**src/rtl/tms5200_pkg.sv**
```systemverilog
// Shared constants and state encoding for the TMS5200 lattice coefficient sequencer.
package tms5200_pkg;

    localparam int NSTAGES_DEF = 10;
    localparam int KW_DEF      = 10;
    localparam int IDX_W       = 4;

    typedef enum logic [1:0] {
        ST_IDLE  = 2'd0,
        ST_RUN   = 2'd1,
        ST_DRAIN = 2'd2
    } seq_state_t;

endpackage

```
**src/rtl/tms5200_kbank.sv**
```systemverilog
// Double-buffered K coefficient bank: a pending bank written at any time and an
// active bank that changes only when the copy strobe is asserted.
module tms5200_kbank
    import tms5200_pkg::*;
#(
    parameter int NSTAGES = NSTAGES_DEF,
    parameter int KW      = KW_DEF
) (
    input  logic             clk,
    input  logic             reset,
    input  logic             i_wr,
    input  logic [IDX_W-1:0] i_wr_idx,
    input  logic [KW-1:0]    i_wr_data,
    input  logic             i_copy,
    input  logic [IDX_W-1:0] i_rd_idx,
    output logic [KW-1:0]    o_rd_data
);

    localparam logic [IDX_W:0] NST = (IDX_W+1)'(NSTAGES);

    logic [KW-1:0] r_pending     [NSTAGES];
    logic [KW-1:0] r_active      [NSTAGES];
    logic [KW-1:0] w_pending_nxt [NSTAGES];
    logic          w_wr_ok;
    logic          w_rd_ok;

    assign w_wr_ok = i_wr && ({1'b0, i_wr_idx} < NST);
    assign w_rd_ok = ({1'b0, i_rd_idx} < NST);

    // Pending bank as it will look after this edge, so a same-cycle write is
    // what gets copied into the active bank.
    always_comb begin
        for (int i = 0; i < NSTAGES; i++) begin
            w_pending_nxt[i] = r_pending[i];
            if (w_wr_ok && (i_wr_idx == IDX_W'(i))) begin
                w_pending_nxt[i] = i_wr_data;
            end
        end
    end

    // Bank storage: pending always tracks writes, active only on copy.
    always_ff @(posedge clk or posedge reset) begin
        if (reset) begin
            for (int i = 0; i < NSTAGES; i++) begin
                r_pending[i] <= '0;
                r_active[i]  <= '0;
            end
        end else begin
            for (int i = 0; i < NSTAGES; i++) begin
                r_pending[i] <= w_pending_nxt[i];
                if (i_copy) begin
                    r_active[i] <= w_pending_nxt[i];
                end
            end
        end
    end

    assign o_rd_data = w_rd_ok ? r_active[i_rd_idx] : '0;

endmodule

```
**src/rtl/tms5200_lattice_seq.sv**
```systemverilog
// Lattice pass sequencer: walks the active K bank from K10 down to K1, one
// coefficient per clk_en tick, then spends one tick draining the K-stack recoder.
//
// state    | meaning
// ---------+-----------------------------------------------------------
// ST_IDLE  | waiting for start on a clk_en tick; commits copy immediately
// ST_RUN   | presenting active[stage] to the K stack, stage counts down
// ST_DRAIN | one tick of recoder latency, then done pulse and back to idle
module tms5200_lattice_seq
    import tms5200_pkg::*;
#(
    parameter int NSTAGES = NSTAGES_DEF,
    parameter int KW      = KW_DEF
) (
    input  logic             clk,
    input  logic             reset,
    input  logic             clk_en,
    input  logic             start,
    input  logic             k_wr,
    input  logic [IDX_W-1:0] k_wr_idx,
    input  logic [KW-1:0]    k_wr_data,
    input  logic             commit,
    input  logic             ovr_clr,
    output logic [KW-1:0]    kin,
    output logic             kstack_en,
    output logic [IDX_W-1:0] stage,
    output logic             busy,
    output logic             done,
    output logic             overrun
);

    localparam logic [IDX_W-1:0] LAST_STAGE = IDX_W'(NSTAGES - 1);

    seq_state_t       r_state;
    seq_state_t       w_state_nxt;
    logic [IDX_W-1:0] r_stage;
    logic             r_done;
    logic             r_overrun;
    logic             r_commit_pend;

    logic             w_idle;
    logic             w_run;
    logic             w_drain;
    logic             w_pass_start;
    logic             w_drain_exit;
    logic             w_copy;
    logic             w_ovr_set;
    logic [KW-1:0]    w_k_active;

    assign w_idle       = (r_state == ST_IDLE);
    assign w_run        = (r_state == ST_RUN);
    assign w_drain      = (r_state == ST_DRAIN);
    assign w_pass_start = w_idle & clk_en & start;
    assign w_drain_exit = w_drain & clk_en;
    // Commits seen mid-pass are held and applied on the return to idle so the
    // active bank is stable for the whole pass.
    assign w_copy       = (w_idle & commit) | (w_drain_exit & (commit | r_commit_pend));
    // The DRAIN->IDLE edge is still busy, so a start there is an overrun too.
    assign w_ovr_set    = clk_en & start & ~w_idle;

    tms5200_kbank #(
        .NSTAGES (NSTAGES),
        .KW      (KW)
    ) u_kbank (
        .clk       (clk),
        .reset     (reset),
        .i_wr      (k_wr),
        .i_wr_idx  (k_wr_idx),
        .i_wr_data (k_wr_data),
        .i_copy    (w_copy),
        .i_rd_idx  (r_stage),
        .o_rd_data (w_k_active)
    );

    // State register.
    always_ff @(posedge clk or posedge reset) begin
        if (reset) begin
            r_state <= ST_IDLE;
        end else begin
            r_state <= w_state_nxt;
        end
    end

    // Next-state logic; every transition waits for a clk_en tick.
    always_comb begin
        w_state_nxt = r_state;
        case (r_state)
            ST_IDLE:  if (clk_en && start)           w_state_nxt = ST_RUN;
            ST_RUN:   if (clk_en && r_stage == '0)   w_state_nxt = ST_DRAIN;
            ST_DRAIN: if (clk_en)                    w_state_nxt = ST_IDLE;
            default:                                 w_state_nxt = ST_IDLE;
        endcase
    end

    // Outputs to the K stack: only RUN presents a coefficient or enables a shift.
    always_comb begin
        busy      = 1'b1;
        kstack_en = 1'b0;
        kin       = '0;
        case (r_state)
            ST_IDLE: busy = 1'b0;
            ST_RUN: begin
                kstack_en = clk_en;
                kin       = w_k_active;
            end
            default: ;
        endcase
    end

    // Stage down-counter, done pulse, sticky overrun and deferred commit flag.
    always_ff @(posedge clk or posedge reset) begin
        if (reset) begin
            r_stage       <= '0;
            r_done        <= 1'b0;
            r_overrun     <= 1'b0;
            r_commit_pend <= 1'b0;
        end else begin
            if (w_pass_start) begin
                r_stage <= LAST_STAGE;
            end else if (w_run && clk_en && r_stage != '0) begin
                r_stage <= r_stage - 1'b1;
            end

            r_done    <= w_drain_exit;
            r_overrun <= w_ovr_set | (r_overrun & ~ovr_clr);

            if (w_copy) begin
                r_commit_pend <= 1'b0;
            end else if (commit && !w_idle) begin
                r_commit_pend <= 1'b1;
            end
        end
    end

    assign stage   = r_stage;
    assign done    = r_done;
    assign overrun = r_overrun;

endmodule

```
**config.mk**
```make
export PLATFORM = ihp-sg13g2
export DESIGN_NAME = tms5200_lattice_seq
export DESIGN_NICKNAME = d
export VERILOG_FILES = /design/src/rtl/tms5200_pkg.sv /design/src/rtl/tms5200_kbank.sv /design/src/rtl/tms5200_lattice_seq.sv
export SDC_FILE = /design/constraint.sdc
export NUM_CORES = 1
export LEC_CHECK = 0
export BUFFER_PORTS_ARGS = -buffer_cell sg13g2_buf_2
export CORE_ASPECT_RATIO = 1.4
export CORE_UTILIZATION = 55
export CTS_CLUSTER_DIAMETER = 200
export CTS_CLUSTER_SIZE = 8
export DETAILED_ROUTE_END_ITERATION = 7
export PLACE_DENSITY_LB_ADDON = 0.15
export SKIP_CTS_REPAIR_TIMING = 1
export SYNTH_ARGS = -nofsm -noshare
export SYNTH_HDL_FRONTEND = slang
export SYNTH_SLANG_ARGS = --single-unit
```
**constraint.sdc**
```tcl
create_clock -name clk -period 7.4 [get_ports clk]
set_input_delay 0.74 -clock clk [delete_from_list [all_inputs] [get_ports clk]]
set_output_delay 0.74 -clock clk [all_outputs]
set_load 0.01 [all_outputs]
```
**ihp-sg13g2_excerpts/config.mk**
```make
# Excerpt of ihp-sg13g2/config.mk
# A value set with ?= is a default, which the design's own settings replace.
export DONT_USE_CELLS += \
sg13g2_lgcp_1 \
sg13g2_sighold \
sg13g2_slgcp_1 \
sg13g2_dfrbp_2
export CORE_MARGIN ?= 17.5
export PLACE_DENSITY ?= 0.65
export MIN_ROUTING_LAYER    ?= Metal2
export MAX_ROUTING_LAYER    ?= Metal5
```
**ihp-sg13g2_excerpts/tech.lef**
```lef
# Excerpt of ihp-sg13g2/lef/sg13g2_tech.lef
LAYER Metal1
  TYPE ROUTING ;
  DIRECTION HORIZONTAL ;
  PITCH 0.42 ;
  WIDTH 0.16 ;
END Metal1
LAYER Metal2
  TYPE ROUTING ;
  DIRECTION VERTICAL ;
  PITCH 0.48 ;
  WIDTH 0.20 ;
END Metal2
LAYER Metal3
  TYPE ROUTING ;
  DIRECTION HORIZONTAL ;
  PITCH 0.42 ;
  WIDTH 0.20 ;
END Metal3
LAYER Metal4
  TYPE ROUTING ;
  DIRECTION VERTICAL ;
  PITCH 0.48 ;
  WIDTH 0.20 ;
END Metal4
LAYER Metal5
  TYPE ROUTING ;
  DIRECTION HORIZONTAL ;
  PITCH 0.42 ;
  WIDTH 0.20 ;
END Metal5
# Excerpt of ihp-sg13g2/lef/sg13g2_stdcell.lef
SITE CoreSite
  CLASS CORE ;
  SIZE 0.48 BY 3.78 ;
END CoreSite
```
**ihp-sg13g2_excerpts/setRC.tcl**
```tcl
# Excerpt of ihp-sg13g2/setRC.tcl
# kohm/um and pF/um, for estimates until the routed wires are extracted.
set_layer_rc -layer Metal2 -resistance 2.53519E-03 -capacitance 1.69121E-04
set_layer_rc -layer Metal3 -resistance 1.54329E-03 -capacitance 1.82832E-04
set_layer_rc -layer Metal4 -resistance 6.31424E-04 -capacitance 1.66454E-04
set_layer_rc -layer Metal5 -resistance 6.84051E-04 -capacitance 8.57431E-05
set_wire_rc -signal -resistance 2.07259E-03 -capacitance 1.73072E-04
set_wire_rc -clock -resistance 2.48603E-03 -capacitance 1.44812E-04
```
**ihp-sg13g2_excerpts/cells.lib**
```liberty
/* Parts of the Liberty data used for synthesis and timing (excerpt, values as in the source). It
   holds, for a selection of cell families, the type with the most instances after synthesis of the
   first run. It also covers part of the worst setup path after layout of the first run. Delay
   tables are given for some arcs of that path, cut to the rows and columns near its slews and
   loads. Of an arc's conditions, only those that set its delay on the path are kept. The other
   tables are samples, cut to their first index points. Other cells, attributes and tables are
   omitted. */
/* ihp-sg13g2/lib/sg13g2_stdcell_typ_1p20V_25C.lib */
library (sg13g2_stdcell_typ_1p20V_25C) {
  delay_model : table_lookup;
  capacitive_load_unit (1,pf);
  leakage_power_unit : "1pW";
  time_unit : "1ns";
  voltage_unit : "1V";
  nom_temperature : 25;
  nom_voltage : 1.2;
  operating_conditions (sg13g2_stdcell_typ_1p20V_25C) {
    process : 1;
    temperature : 25;
    voltage : 1.2;
  }
  power_lut_template (POWER_7x7ds1) {
    variable_1 : input_transition_time;
    variable_2 : total_output_net_capacitance;
  }
  lu_table_template (TIMING_DELAY_7x7ds1) {
    variable_1 : input_net_transition;
    variable_2 : total_output_net_capacitance;
  }
  power_lut_template (passive_POWER_7x1ds1) {
    variable_1 : input_transition_time;
  }
  cell (sg13g2_a21o_1) {
    area : 12.7008;
    pin (X) {
      direction : "output";
      function : "((A1*A2)+B1)";
      timing () {
        related_pin : "B1";
        timing_sense : positive_unate;
        timing_type : combinational;
        when : "(A1 * !A2)";
        cell_rise (TIMING_DELAY_7x7ds1) {
          index_1 ("0.0186, 0.0966, 0.174");
          index_2 ("0.001, 0.0234");
          values ( \
            "0.0528939, 0.119182", \
            "0.0869486, 0.154797", \
            "0.1082, 0.178382" \
          );
        }
      }
    }
    pin (A1) {
      direction : "input";
      capacitance : 0.00271758;
      rise_capacitance : 0.00270998;
      fall_capacitance : 0.00272519;
    }
    pin (A2) {
      direction : "input";
      capacitance : 0.00280734;
      rise_capacitance : 0.00285139;
      fall_capacitance : 0.00276328;
    }
    pin (B1) {
      direction : "input";
      capacitance : 0.00263163;
      rise_capacitance : 0.00269596;
      fall_capacitance : 0.00256731;
    }
  }
  cell (sg13g2_buf_2) {
    area : 9.072;
    pin (X) {
      direction : "output";
      function : "A";
      timing () {
        related_pin : "A";
        timing_sense : positive_unate;
        timing_type : combinational;
        cell_rise (TIMING_DELAY_7x7ds1) {
          index_1 ("0.0186, 0.0966, 0.174");
          index_2 ("0.001, 0.0468");
          values ( \
            "0.0560683, 0.126202", \
            "0.0935084, 0.164723", \
            "0.117733, 0.190429" \
          );
        }
      }
    }
    pin (A) {
      direction : "input";
      capacitance : 0.00261926;
      rise_capacitance : 0.002663;
      fall_capacitance : 0.00257552;
    }
  }
  cell (sg13g2_dfrbpq_1) {
    area : 48.9888;
    cell_leakage_power : 510.516;
    pin (Q) {
      direction : "output";
      function : "IQ";
      timing () {
        related_pin : "CLK";
        timing_sense : non_unate;
        timing_type : rising_edge;
        cell_rise (TIMING_DELAY_7x7ds1) {
          index_1 ("0.0186, 0.0966");
          index_2 ("0.0234, 0.039, 0.0648");
          values ( \
            "0.221556, 0.264872, 0.336742", \
            "0.259702, 0.303134, 0.374646" \
          );
        }
      }
    }
    pin (CLK) {
      direction : "input";
      capacitance : 0.00276968;
      rise_capacitance : 0.00296935;
      fall_capacitance : 0.00253673;
      internal_power () {
        rise_power (passive_POWER_7x1ds1) {
          index_1 ("0.0186, 0.0966");
          values ( \
            "0.0110468, 0.0106605" \
          );
        }
      }
    }
    pin (D) {
      direction : "input";
      capacitance : 0.00141962;
      rise_capacitance : 0.00140953;
      fall_capacitance : 0.00142972;
    }
    pin (RESET_B) {
      direction : "input";
      capacitance : 0.00508666;
      rise_capacitance : 0.00509659;
      fall_capacitance : 0.00507838;
    }
    ff (IQ,IQN) {
      clear : "RESET_B'";
      clocked_on : "CLK";
      next_state : "D";
    }
  }
  cell (sg13g2_mux2_1) {
    area : 18.144;
    cell_leakage_power : 246.339;
    pin (X) {
      direction : "output";
      function : "(!S*A0)+(S*A1)";
      internal_power () {
        related_pin : "S";
        rise_power (POWER_7x7ds1) {
          index_1 ("0.0186, 0.0966");
          index_2 ("0.001, 0.0234, 0.039");
          values ( \
            "0.00907677, 0.00945737, 0.00948487", \
            "0.00898543, 0.00934673, 0.00940513" \
          );
        }
      }
    }
    pin (A0) {
      direction : "input";
      capacitance : 0.00278055;
      rise_capacitance : 0.00282301;
      fall_capacitance : 0.00273808;
    }
    pin (A1) {
      direction : "input";
      capacitance : 0.00288461;
      rise_capacitance : 0.0029269;
      fall_capacitance : 0.00284232;
    }
    pin (S) {
      direction : "input";
      capacitance : 0.00505031;
      rise_capacitance : 0.00509659;
      fall_capacitance : 0.00500403;
    }
  }
  cell (sg13g2_mux4_1) {
    area : 38.1024;
    pin (X) {
      direction : "output";
      function : "(A0*(!S0*!S1))+(A1*(S0*!S1))+(A2*(!S0*S1))+(A3*(S0*S1))";
      timing () {
        related_pin : "S0";
        timing_sense : positive_unate;
        timing_type : combinational;
        when : "(!A2 * A3 * S1)";
        cell_rise (TIMING_DELAY_7x7ds1) {
          index_1 ("0.174, 0.3294, 0.6408");
          index_2 ("0.001, 0.0234");
          values ( \
            "0.187564, 0.270084", \
            "0.230923, 0.317411", \
            "0.294302, 0.388551" \
          );
        }
      }
    }
    pin (A0) {
      direction : "input";
      capacitance : 0.0027824;
      rise_capacitance : 0.00282588;
      fall_capacitance : 0.00273892;
    }
    pin (A1) {
      direction : "input";
      capacitance : 0.00275974;
      rise_capacitance : 0.00280055;
      fall_capacitance : 0.00271894;
    }
    pin (A2) {
      direction : "input";
      capacitance : 0.00278105;
      rise_capacitance : 0.0028228;
      fall_capacitance : 0.0027393;
    }
    pin (A3) {
      direction : "input";
      capacitance : 0.00284281;
      rise_capacitance : 0.00288339;
      fall_capacitance : 0.00280222;
    }
    pin (S0) {
      direction : "input";
      capacitance : 0.00824878;
      rise_capacitance : 0.00983066;
      fall_capacitance : 0.0066669;
    }
    pin (S1) {
      direction : "input";
      capacitance : 0.00501805;
      rise_capacitance : 0.0050733;
      fall_capacitance : 0.0049628;
    }
  }
  cell (sg13g2_nor2_1) {
    area : 7.2576;
    cell_leakage_power : 82.9235;
    pin (Y) {
      direction : "output";
      function : "!(A+B)";
    }
    pin (A) {
      direction : "input";
      capacitance : 0.00304068;
      rise_capacitance : 0.00301218;
      fall_capacitance : 0.00306918;
    }
    pin (B) {
      direction : "input";
      capacitance : 0.00291906;
      rise_capacitance : 0.00299277;
      fall_capacitance : 0.00284534;
    }
  }
  cell (sg13g2_nor4_1) {
    area : 10.8864;
    pin (Y) {
      direction : "output";
      function : "!(A+B+C+D)";
      timing () {
        related_pin : "B";
        timing_sense : negative_unate;
        timing_type : combinational;
        cell_rise (TIMING_DELAY_7x7ds1) {
          index_1 ("0.0186, 0.0966, 0.174");
          index_2 ("0.001, 0.0234");
          values ( \
            "0.110973, 0.377816", \
            "0.136035, 0.404107", \
            "0.152795, 0.425111" \
          );
        }
      }
    }
    pin (A) {
      direction : "input";
      capacitance : 0.00298675;
      rise_capacitance : 0.0029524;
      fall_capacitance : 0.00302109;
    }
    pin (B) {
      direction : "input";
      capacitance : 0.003003;
      rise_capacitance : 0.00299387;
      fall_capacitance : 0.00301212;
    }
    pin (C) {
      direction : "input";
      capacitance : 0.00297233;
      rise_capacitance : 0.00298617;
      fall_capacitance : 0.00295848;
    }
    pin (D) {
      direction : "input";
      capacitance : 0.00283259;
      rise_capacitance : 0.00292446;
      fall_capacitance : 0.00274073;
    }
  }
}
```
# Use of the excerpt's cells after synthesis of the first run
synth_cells_by_type:
  columns: ["cell_type", "count", "area_um2"]
  rows:
  - ["mux2_1", 221, 4009.8]
  - ["dfrbpq_1", 209, 10238.7]
  - ["nor2_1", 33, 239.5]
  - ["a21o_1", 10, 127.0]
  - ["nor4_1", 10, 108.9]
  - ["mux4_1", 8, 304.8]
  - ["buf_2", 6, 54.4]
  - ["types not in the excerpt (25)", 121, 1803.4]
  - ["all cells", 618, 16886.5]

# Worst setup path after layout of the first run, arc by arc
# Extracted parasitics: loads include the wires, and delays are computed at the effective capacitance, not at the whole load.
layout_launch:
  path_kind: "register to output"
  launch_clock_arrival_ns: 0.2896
layout_path_arcs:
  columns: ["cell_type", "arc", "edges", "input_wire_delay_ns", "input_slew_ns", "fanout", "output_load_pF", "cell_delay_ns"]
  rows:
  - ["dfrbpq_1", "CLK to Q", "rise to rise", 0.0000, 0.0267, 8, 0.0440, 0.2825]
  - ["buf_1", "A to X", "rise to rise", 0.0005, 0.1831, 8, 0.0512, 0.2500]
  - ["buf_1", "A to X", "rise to rise", 0.0006, 0.2134, 6, 0.0469, 0.2439]
  - ["buf_1", "A to X", "rise to rise", 0.0012, 0.1965, 6, 0.0517, 0.2536]
  - ["mux4_1", "S0 to X", "rise to rise", 0.0014, 0.2156, 1, 0.0104, 0.2343]
  - ["nor2_1", "B to Y", "rise to fall", 0.0002, 0.0667, 1, 0.0043, 0.0450]
  - ["nor4_1", "B to Y", "fall to rise", 0.0000, 0.0650, 1, 0.0049, 0.1729]
  - ["a21o_1", "B1 to X", "rise to rise", 0.0001, 0.1445, 1, 0.0070, 0.1185]
  - ["buf_2", "A to X", "rise to rise", 0.0001, 0.0438, 1, 0.0182, 0.0944]
layout_path_end:
  arrival_ns: 1.9892
  t_required_ns: 6.6600
  slack_ns: 4.6708

==> results of run 1 <==
[cells in the final DEF (no fill, tap or decap), drive strengths merged, types with 3 or more instances in the layout]
cell type	count
nor4	12
nand2b	11
buf	157
mux2	231
mux4	8
and2	3
nor2	35
nand3	3
nor2b	5
o21ai	7
dfrbpq	209
nor3	10
a21oi	5
a22oi	3
nand2	9
a21o	10
inv	6
[per-stage QoR]
step	instance area [um2]	total power [mW]	hold WS, ps
finish	18300	3.92	293
floorplan	16900	2.88	274
global placement	16900	2.97	283
detailed placement	16900	3.00	289
CTS	18300	3.93	297
global route	18300	4.06	312
[area by class of cell]
cell class | instances | area [um2]
clock buffer | 34 | 1430
clock inverter | 1 | 5.44
fill | 1373 | 11800
inverter | 5 | 27.2
multi-input combinational | 356 | 5650
sequential | 209 | 10200
timing repair buffer | 123 | 962
[power by group through the flow]
stage          clock network (mW)  registers (mW)  logic [mW]
2_1_floorplan                   0            2.17       0.703
3_3_place_gp                    0            2.21       0.765
3_5_place_dp                    0            2.22       0.782
4_1_cts                     0.937            2.20       0.791
5_1_grt                     0.977            2.23       0.853
6_report                    0.934            2.20       0.783
[path summary, 6_finish.rpt]
check | to | cells after the start
worst min register to register | overrun$_DFF_PP0_ | 2
worst min-delay path | overrun$_DFF_PP0_ | 2
worst max-delay path | kin[5] | 8
max in group asynchronous | u_kbank.r_active[42]$_DFFE_PP0P_ | 7
worst max register to register | u_kbank.r_active[76]$_DFFE_PP0P_ | 8
min in group asynchronous | u_kbank.r_pending[91]$_DFF_PP0_ | 3
[routing by layer]
layer   GRT usage, %  wire (um)  part of all wire [%]  vias to the layer above
Metal3          12.7      11600                    43                       57
Metal2          21.8      15400                    56                     2533
Metal4             0        268                  0.98                        0
Metal1             -          -                     -                     2594
Metal5             0          0                     0                        -
[worst max-delay path, cell delays in order, from the launching register on]
cell	delay, ps
sg13g2_dfrbpq_1	280
sg13g2_buf_1	250
sg13g2_buf_1	240
sg13g2_buf_1	250
sg13g2_mux4_1	230
sg13g2_nor2_1	40
sg13g2_nor4_1	170
sg13g2_a21o_1	120
sg13g2_buf_2	90
[kinds of logic after synthesis]
family	after synthesis	share of synthesized area, %
AND/OR/NAND/NOR	91	5.04
multiplexers	239	26.7
AO/OA/AOI/OAI	26	1.68
buffers and inverters	53	5.92
flip-flops	209	60.6
[sequential cells by signal, summed over array words and instances (netlist names)]
signal	flops
r_commit_pend	1
r_state	2
stage	4
done	1
u_kbank.r_pending	100
u_kbank.r_active	100
overrun	1
==> results summary, run 1 <==
The kind of critical path is flip-flop to output port. The most used flip-flop cell after synthesis is sg13g2_dfrbpq_1. Setup repair after global routing left no endpoint under its margin. The number of violations of the max-capacitance limit is 0. The post-detailed-placement half-perimeter wirelength is 20.3 mm. The placer's final routability congestion estimate came out at 0.450.

The switching share of power is 19.8%. The final-layout setup total negative slack came out at 0 ps. The effective utilization at floorplan is 56.1%. The post-synthesis to final-layout area growth came out at 8.46%. At the pin with the least slew margin, the transition time is 744 ps. In the global route stage, overall resource usage came out at 8.39%. The final-stage net count is approximately 750. The share of synthesized area in the top cell type comes to about three fifths.

The height of the die is 242 um. The number of buffers between clock root and the deepest sink came out at 3. The power per cell area came out at 214 nW/um2. Across all register-to-register paths, the minimum setup slack is between 5000 and 6000 ps.

The floorplan die area came out at between 40000 and 50000 um2. In this run the power spent charging and discharging nets is 0.774 mW. The number of antenna violations at the first check in global routing is 0.

The startpoint identified for the worst hold timing path is overrun$_DFF_PP0_. After detailed routing, the average wire length per cell comes to 37.4 um. The post-synth design cell area came out at 16900 um2. The via count of the first global-routing pass is 5846. The fraction of final layout cells with drive strength greater than 1 is 12.9%.

The worst hold path belongs to the class flip-flop to flip-flop. The synthesized area per cell came out at 27.3 um2. The data arrival time of the worst path came out at 1990 ps. The part of the Yosys area used for sequential elements is 60.6%. The headroom to the max-slew limit came out at 70.3%.

The final non-filler cell total came out at 728. For the worst-skew pair, the clock arrives at the later sink with an insertion delay of 290 ps. The clock network power share is 23.9%.

The number of placement rows came out at 54. The number of levels in the clock H-tree came out at 2. The most common cell in the synthesized netlist is sg13g2_mux2_1.

The maximum number of pins on one net before global-route repair is 9. The standard cell core area is 30100 um2. The number of different library cells used by synthesis comes to 32. The number of nets handed over by synthesis was 639. The kind of end point of the critical path is an output port.

The number of antenna-violating nets in the routed design came out at 0. TritonCTS built the clock tree. The DRC violation count after routing is 0.

The element type at the critical path start is a flip-flop. Sorting the synthesized cells by how often they occur yields 221 x sg13g2_mux2_1, 209 x sg13g2_dfrbpq_1, 33 x sg13g2_nor2_1. The total number of vias is 5184. The maximum clock frequency is about 370 MHz. The utilization after layout came out at 60.9%. Setup slack closes at approximately 4700 ps.

The worst-case vdd ir drop came out at 0.00234 V. The total global routing overflow is 0. Input and output buffers added on the ports amount to 38.

The worst setup slack after placement is 4820 ps. The synthesized design spends more area on one cell type than any other, namely sg13g2_dfrbpq_1. The pre-antenna-repair detailed-routing pass consisted of 6 iterations. The number of hold violations in the final report came out at 0. Setup violations remaining at the end of the flow were counted as 0. The clock-pin transition on the worst setup and hold timing paths is ~30 ps. After synthesis the netlist holds a flip-flop and latch count of 209. The number of tap cells inserted came out at 0. The total clock sinks is 209.

The mean number of vias per cell is 7.12. The data required time at the worst endpoint is approximately 6700 ps. The final worst-path cycle share came out at 36.9%. The final max-slew violation count came out at 0. The critical register-to-register path startpoint is r_state[1]$_DFFE_PP0P_.

The number of placed instances with taps included came out at about 690. The count of inserted antenna diode cells came out at 0. The cell internal power dissipation came out at 3.14 mW. The worst-path maximum fanout is 8. The max-fanout violation count came out at 0.

The routed design has 27.3 mm of wire. The share of total power dissipated in combinational logic is 20.0%. The clock root buffer is sg13g2_buf_8. The setup skew after layout is 4.27 ps. The I/O pin total is 39. The global-route wire length before repair is 42.7 mm. By area the synthesized netlist is led by sg13g2_dfrbpq_1 61%, sg13g2_mux2_1 24%, sg13g2_buf_16 3.2%. The horizontal extent of the die came out at approximately 180 um. The part of the total power dissipated in sequential elements came out at 56.2%. The detailed router's first-iteration violation count came out at 234. The run finished with clean final reports. For this design the static power due to leakage is 885 nW.

Synthesis produced a netlist whose cell count is 618. The start point of the critical path is stage[1]$_DFFE_PP0P_. For this run, the number of Yosys warnings is 1.

In this run, CTS created clock tree buffers numbering 32. The shortest period the worst path allows is 2730 ps.
Note: power is estimated with default switching activity, not from simulation.
==> inputs of run 2 (changes only) <==
ABC_AREA = 1   (was default)
CORE_UTILIZATION = 54   (was 55)
clock period = 2.4 ns   (was 7.4 ns; I/O delays follow)
==> run 2 against run 1 <==
  * Synthesized cell count up 44%
  * Setup slack lost 4100 ps
  * Sequential share of layout area shrank 0.76 points
  * First-iteration DRC count rose by 69%
  * Critical path depth is the same
  * Flip-flop and latch count did not move
  * Worst hold slack got worse by 200 ps
  * Clock skew increased by 7.3 ps
  * Core utilization grew 0.64 points
  * Critical path type unchanged
  * Routed wire length rose by 10%
==> results summary, run 2 <==
Clock tree synthesis inserted a total of 32 buffers. The number of distinct standard cells referenced by the synthesized netlist came out at 23. The internal portion of the total power is 9.11 mW. The total global routing overflow is 0. During I/O placement, the number of pins put on the boundary was 39.

The detailed router's first-iteration violation count is 395. In the post-synthesis netlist, the cell with the most instances is sg13g2_dfrbpq_1. The height of the die came out at 243 um. Row generation in the floorplan step produced 54 rows. The final worst-path cycle share is 76.0%. The area taken by multi-input logic gates is between 5000 and 6000 um2. Entering global routing, the biggest net connects 9 pins.

The clock network power share came out at 24.5%. The power per cell area came out at around 630 nW/um2. The wire length on Metal2 is 16.7 mm.

The number of placed instances with taps included is between 900 and 1000. The worst-case vdd ir drop is 0.0147 V. The flip-flop cell with the highest count after synthesis is sg13g2_dfrbpq_1. The share of the synthesized area in the top cell type came out at 61.4%.

For this run, the register share of the synthesized area comes to 61.4%. The setup skew after layout came out at 11.6 ps. The worst register-to-register path ends at u_kbank.r_active[21]$_DFFE_PP0P_.

In this run the critical register-to-register path is launched from r_state[0]$_DFFE_PP0P_. The via count of the first global-routing pass is 6895. In the layout the commonest cells are 209 x sg13g2_dfrbpq_1, 206 x sg13g2_nand2_1, 140 x sg13g2_o21ai_1, 104 x sg13g2_buf_1, 71 x sg13g2_mux2_1. The detailed-routed wire length on Metal4 came out at 890 um. In the post-synthesis netlist, the biggest area contributors are sg13g2_dfrbpq_1 61%, sg13g2_nand2_1 9.0%, sg13g2_mux2_1 7.7%. The final-stage net count is 1042. The register-to-register setup slack came out at 890 ps.

The count of inserted antenna diode cells came out at 0. The number of tap cells inserted came out at 0. After routing the design area is 18600 um2.

The mean number of vias per cell is 6.49. The final-layout setup total negative slack is 0 ps. The wire length per cell came out at 29.4 um.

The combinational family with the most area after synthesis is simple AND/OR/NAND/NOR gates. The root buffer cell chosen for the clock tree is sg13g2_buf_8. The post-synthesis to final-layout area growth came out at 11.3%. The count of input and output buffers came out at 38. Detailed placement ended at an HPWL of about 23 mm. The total length of routed wires came out at roughly 30 mm. The part of the total power dissipated in sequential elements is 55.6%. The critical path is of the flip-flop to output port type.

The DRC violation count after routing came out at 0. The number of buffers between clock root and the deepest sink is 3. The Metal3 wirelength from detailed routing is 12.5 mm.

The mapped netlist covers 16700 um2. The sequential cell area is 10200 um2. In this run, the combinational gates consume between 10% and 20% of the power. The count of cells along the worst register-to-register path is 7. The library cell used most frequently in the layout, excluding fill and tap cells, is sg13g2_dfrbpq_1. The synthesized netlist devotes 10.0% of its cell area to compound gates. The number of antenna violations at the first check in global routing is 0. The clock tree from TritonCTS is built.

Data on the critical path arrives at its endpoint at 1580 ps. The standard cell core area came out at slightly above 30000 um2. The number of nets in the synthesized netlist is 913. The worst setup path is launched from a flip-flop.

The headroom to the max-slew limit is 83.4%. The horizontal extent of the die came out at 184 um. The transition time at the pin with the least slew margin is just over 400 ps. Summed over all instances, the cell type with the most area after synthesis is sg13g2_dfrbpq_1. The number of hold violations in the final report is 0.

The global-route wire length before repair is 47.4 mm. Net switching is 22.5% of the power. The clock latency on the worst-skew pair came out at 300 ps.

The final non-filler cell total is 1022. For this run, the total global-route usage over all layers was measured as a little under a tenth. The max-fanout violation count came out at 0. The cell depth of the worst min-delay path came out at 2. The synthesized area per cell came out at ~19 um2. The congestion estimate from routability-driven global placement came to between 0.5 and 0.6.

For this run, the number of Yosys warnings is 1. The floorplan die area is approximately 45000 um2. Summed over all cells, the static leakage comes to 848 nW. The flow ran to the end, and the final reports show no timing, DRC or antenna violations.

The min-delay analysis places its worst path in the category input pin to flip-flop. The hold path endpoint is overrun$_DFF_PP0_. The simple-gate area share of the yosys netlist is 14.8%. The first detailed-routing pass took 4 iterations. The number of violations of the max-capacitance limit is 0. Setup repair after global routing left no endpoint under its margin. The routed layout has 6635 vias. The detail route stage leaves a number of antenna-violating nets equal to 0. In the final layout, the share of cells above drive strength 1 is a little under a tenth. The number of levels in the clock H-tree is 2.

The kind of end point of the critical path is an output port. The clock-pin transition on the worst setup and hold timing paths came out at 30 ps. The number of synthesized register bits is 209. Multiplexer cells account for 7.72% of the synthesized area.

The synthesized instance count is 892. For this configuration, the core starts out at a cell density of 55.3%. The placed instance area came out at 17100 um2. Setup violations remaining at the end of the flow were counted as 0. STA puts the critical path data required time at 2160 ps. The utilization after layout is 61.5%. After synthesis, the most frequently instantiated cells are 209 x sg13g2_dfrbpq_1, 206 x sg13g2_nand2_1, 140 x sg13g2_o21ai_1. The worst-path maximum fanout is 8. The final max-slew violation count is 0.

The filler cell count in the final layout is 1486. For this design the total switching power over the nets is roughly 2.6 mW. The worst hold path begins at ovr_clr. The share of the synthesized netlist area taken by xor and xnor gates came out at 0%.

The total power draw came out at ~12 mW. The total clock sinks came out at around 210. The maximum clock frequency is 548 MHz.

The routed design could run at a clock period as short as approximately 1800 ps.
-- run 2: cell count changes after synthesis, sizes merged, moves of 6 or more --
cell	before	now
nor2	35	67
mux4	8	0
o21ai	7	140
inv	5	55
a21o	10	0
mux2	231	71
nor4	12	0
nand2b	11	4
nand2	9	214
a21oi	5	44
nor3	10	21
nand3	3	9
-- run 2: logic make-up after synthesis --
logic type / Yosys count
compound gates: 184
simple gates: 321
buf+inv: 107
flops: 209
mux: 71
-- run 2: how the worst max path moves through the flow --
stage,from,slack (ps),endpoint
after detailed placement,clk_en,780,u_kbank.r_active[61]$_DFFE_PP0P_
after global routing,stage[0]$_DFFE_PP0P_,420,kin[7]
after global placement,clk_en,820,u_kbank.r_active[21]$_DFFE_PP0P_
after floorplan,reset,160,done$_DFF_PP0_
final,stage[0]$_DFFE_PP0P_,580,kin[5]
after CTS,stage[0]$_DFFE_PP0P_,570,kin[5]
-- run 2: final cells by class --
cell class              count  share of cell area [%]
clock inverters             1                  0.0293
repair buffers            147                    6.20
inverters                  55                    1.68
multi-input cells         576                    29.2
clock buffers              34                    7.72
flip-flops and latches    209                    55.1
-- run 2: per-layer routing --
metal | track usage (%) | part of all wire (%)
Metal2 | 24.6 | 56
Metal3 | 13.3 | 41
Metal4 | 0.0302 | 3.0
Metal5 | 0 | 0
-- run 2: through the flow --
step / hold WS [ps] / setup WS (ps)
finish: 95.3 / 576
global route: 83.0 / 420
CTS: 72.2 / 566
detailed placement: 288 / 785
global placement: 279 / 820
floorplan: 275 / 156
-- run 2: critical path, cell delays in order (launching register included) --
cell             delay [ps]
sg13g2_dfrbpq_1         270
sg13g2_buf_1            210
sg13g2_buf_1            170
sg13g2_buf_1            190
sg13g2_nand2_1           90
sg13g2_o21ai_1           50
sg13g2_nand2_1          100
sg13g2_a21oi_1          100
sg13g2_buf_2            100
-- run 2: power by group through the flow --
stage / Combinational [mW] / Sequential (mW) / Clock [mW]
finish: 2.34 / 6.54 / 2.88
global route: 2.60 / 6.62 / 3.02
CTS: 2.33 / 6.55 / 2.89
detailed placement: 2.31 / 6.58 / 0
global placement: 2.26 / 6.56 / 0
floorplan: 1.89 / 6.45 / 0
==> inputs of run 3 (changes only) <==
ABC_AREA = 0   (was 1)
CORE_UTILIZATION = 55   (was 54)
clock period = 1.7 ns   (was 2.4 ns; I/O delays follow)
==> run 3 against run 2 <==
  * Register-to-register slack lost 620 ps
  * Critical path type unchanged
  * Flip-flop and latch count is the same
  * Via count shrank 22%
  * First-iteration DRC count shrank 37%
  * Sequential share of layout area shrank 0.36 points
  * Worst hold slack lost 51 ps
  * Critical endpoint is now kin[1]
  * Setup slack lost 510 ps
==> results summary, run 3 (same netlist as run 1, synthesis figures left out) <==
The global-route wire length before repair came out at 42.8 mm. The mean number of vias per cell is between 6 and 7. The count of inserted antenna diode cells came out at 0. The worst setup path is captured at an output port. The final-stage net count came out at 770. Entering global routing, the biggest net connects 9 pins.

The clock latency on the worst-skew pair is 300 ps. The standard cell core area is 30100 um2. The class of the tightest hold or removal check is input pin to flip-flop. The net switching component of the power is 3.41 mW.

The placer's final routability congestion estimate is 0.447. The part of the total power dissipated in sequential elements is 55.6%. The worst setup slack after placement is 158 ps. For this run, the number of standard cells in the final layout without fillers is 750.

The aggregate global-route resource usage is 8.41%. After detailed routing, the total wire length is 27.5 mm. The data arrival time of the worst path is 1470 ps. The worst path uses 96.2% of the clock period.

In the final timing run, aggregate negative setup slack is 0 ps. The count of cells along the worst register-to-register path came out at 6. The number of tap cells inserted came out at 0.

The count of nets left with antenna violations once routing finished came out at 0. The filler cell count in the final layout is approximately 1400. The headroom to the max-slew limit came out at 85.0%. Across the VDD grid, the largest voltage drop is about 0.012 V. The floorplan die area is 44400 um2. The max-fanout violation count is 0.

The final max-slew violation count is 0. The I/O pin total came out at 39. After layout, the worst setup slack is 64.9 ps. Tracing the worst setup path back leads to its startpoint at r_state[1]$_DFFE_PP0P_. In the layout the commonest cells are 221 x sg13g2_mux2_1, 207 x sg13g2_dfrbpq_1, 81 x sg13g2_buf_1, 54 x sg13g2_buf_2, 33 x sg13g2_nor2_1. The number of hold violations in the final report is 0. The critical path is of the flip-flop to output port type. The internal portion of the total power is roughly 14 mW. The switching share of power is 19.8%.

The worst register-to-register path has a setup slack of 270 ps. Setup repair after global routing could not meet its margin everywhere. The data required time at the worst endpoint is between 1500 and 2000 ps. For this configuration, the core starts out at a cell density of 56.1%.

For this block, the via count after detailed routing is 5205. The post-layout instance area came out at roughly 19000 um2. Compared with the post-synthesis result, the final layout area differs by 10.7%.

The post-detailed-placement half-perimeter wirelength came out at 20.5 mm. The worst-path maximum fanout came out at 8. The clock network power share came out at 23.6%. The clock-pin transition on the worst setup and hold timing paths came out at around 30 ps.

The height of the die came out at 242 um. The pre-antenna-repair detailed-routing pass consisted of 4 iterations. The number of levels in the clock H-tree is 2. The flow ran to the end, and the final reports show no timing, DRC or antenna violations. The TritonCTS buffer count came out at 32. The cell depth of the worst min-delay path came out at 2. The worst path in the final design needs a cycle of ~1600 ps, including I/O delays and setup. The placed instance area came out at roughly 17000 um2. The total clock sinks is 209. The fraction of final layout cells with drive strength greater than 1 came out at 17.2%. The DRC violation count after routing is 0. The clock tree from TritonCTS is built. The count of input and output buffers is 38. The capture point of the worst reg-to-reg path is u_kbank.r_active[10]$_DFFE_PP0P_. The power per cell area came out at 921 nW/um2. The number of placement rows came out at 54. The worst setup path is launched from a flip-flop. The final setup violation count came out at 0.

The number of violations of the max-capacitance limit came out at 0. In this run the deepest clock path goes through 3 buffers. The total global routing overflow came out at 0. The number of placed instances with taps included is 714. In this run, the number of DRC markers left after iteration 0 of detailed routing was 249. The startpoint identified for the worst hold timing path is commit. In this run the static leakage power is 862 nW.

The via count of the first global-routing pass was 5865. The number of antenna violations at the first check in global routing came out at 0. The logic gate share of total power is 20.8%. The floorplan step set the die width to roughly 180 um. In this run the worst setup path terminates at kin[1]. Timing would allow up to 612 MHz. The transition time at the pin with the least slew margin came out at 377 ps. The critical register-to-register path startpoint is r_state[1]$_DFFE_PP0P_. The utilization after layout is 62.2%. In this run the clock root is driven by a sg13g2_buf_8. The wire length per cell is 36.7 um. Leaving out fill and tap cells, the most frequent cell in the layout is sg13g2_mux2_1. Clock skew on the completed layout was measured at 5.33 ps.
[run 3: final cells by class]
type / count / area (um2) / area share, %
Clock inverter: 1 / 5.44 / 0.0291
Multi-Input combinational cell: 356 / 5710 / 30.6
Clock buffer: 34 / 1430 / 7.67
Timing Repair Buffer: 145 / 1270 / 6.78
Inverter: 5 / 32.7 / 0.175
Sequential cell: 209 / 10200 / 54.8
[run 3: worst max-delay path: stages (launching register included)]
cell             delay, ps
sg13g2_dfrbpq_1        220
sg13g2_nand2b_2        150
sg13g2_nand2b_1        160
sg13g2_buf_4           160
sg13g2_nor4_2          210
sg13g2_buf_1           120
sg13g2_a21o_1           70
sg13g2_buf_2            80
[run 3: metal layers]
layer   vias to the layer above  global-route usage, %  wire [um]
Metal1                     2640                      -          -
Metal2                     2511                   22.6      15600
Metal3                       54                   12.2      11500
Metal4                        0                      0        481
Metal5                        -                      0          0
[run 3: how the worst min path moves through the flow]
stage                                      to  slack, ps
finish              r_commit_pend$_DFFE_PP0P_         40
global route        r_commit_pend$_DFFE_PP0P_         30
CTS                 r_commit_pend$_DFFE_PP0P_         30
detailed placement          overrun$_DFF_PP0_        300
global placement            overrun$_DFF_PP0_        280
floorplan           r_commit_pend$_DFFE_PP0P_        250
[run 3: stage by stage]
step,power [mW],hold slack [ps]
after floorplan,12.4,252
after global placement,13.0,279
after detailed placement,13.1,305
after CTS,17.2,29.9
after global routing,17.8,31.5
final,17.2,44.0
[run 3: power by group through the flow]
| stage | Combinational (mW) | Sequential, mW | Clock [mW] |
|---|---|---|---|
| 5_1_grt | 3.88 | 9.69 | 4.27 |
| 2_1_floorplan | 3.06 | 9.38 | 0 |
| 3_5_place_dp | 3.48 | 9.63 | 0 |
| 6_report | 3.58 | 9.57 | 4.06 |
| 4_1_cts | 3.51 | 9.58 | 4.09 |
| 3_3_place_gp | 3.43 | 9.59 | 0 |
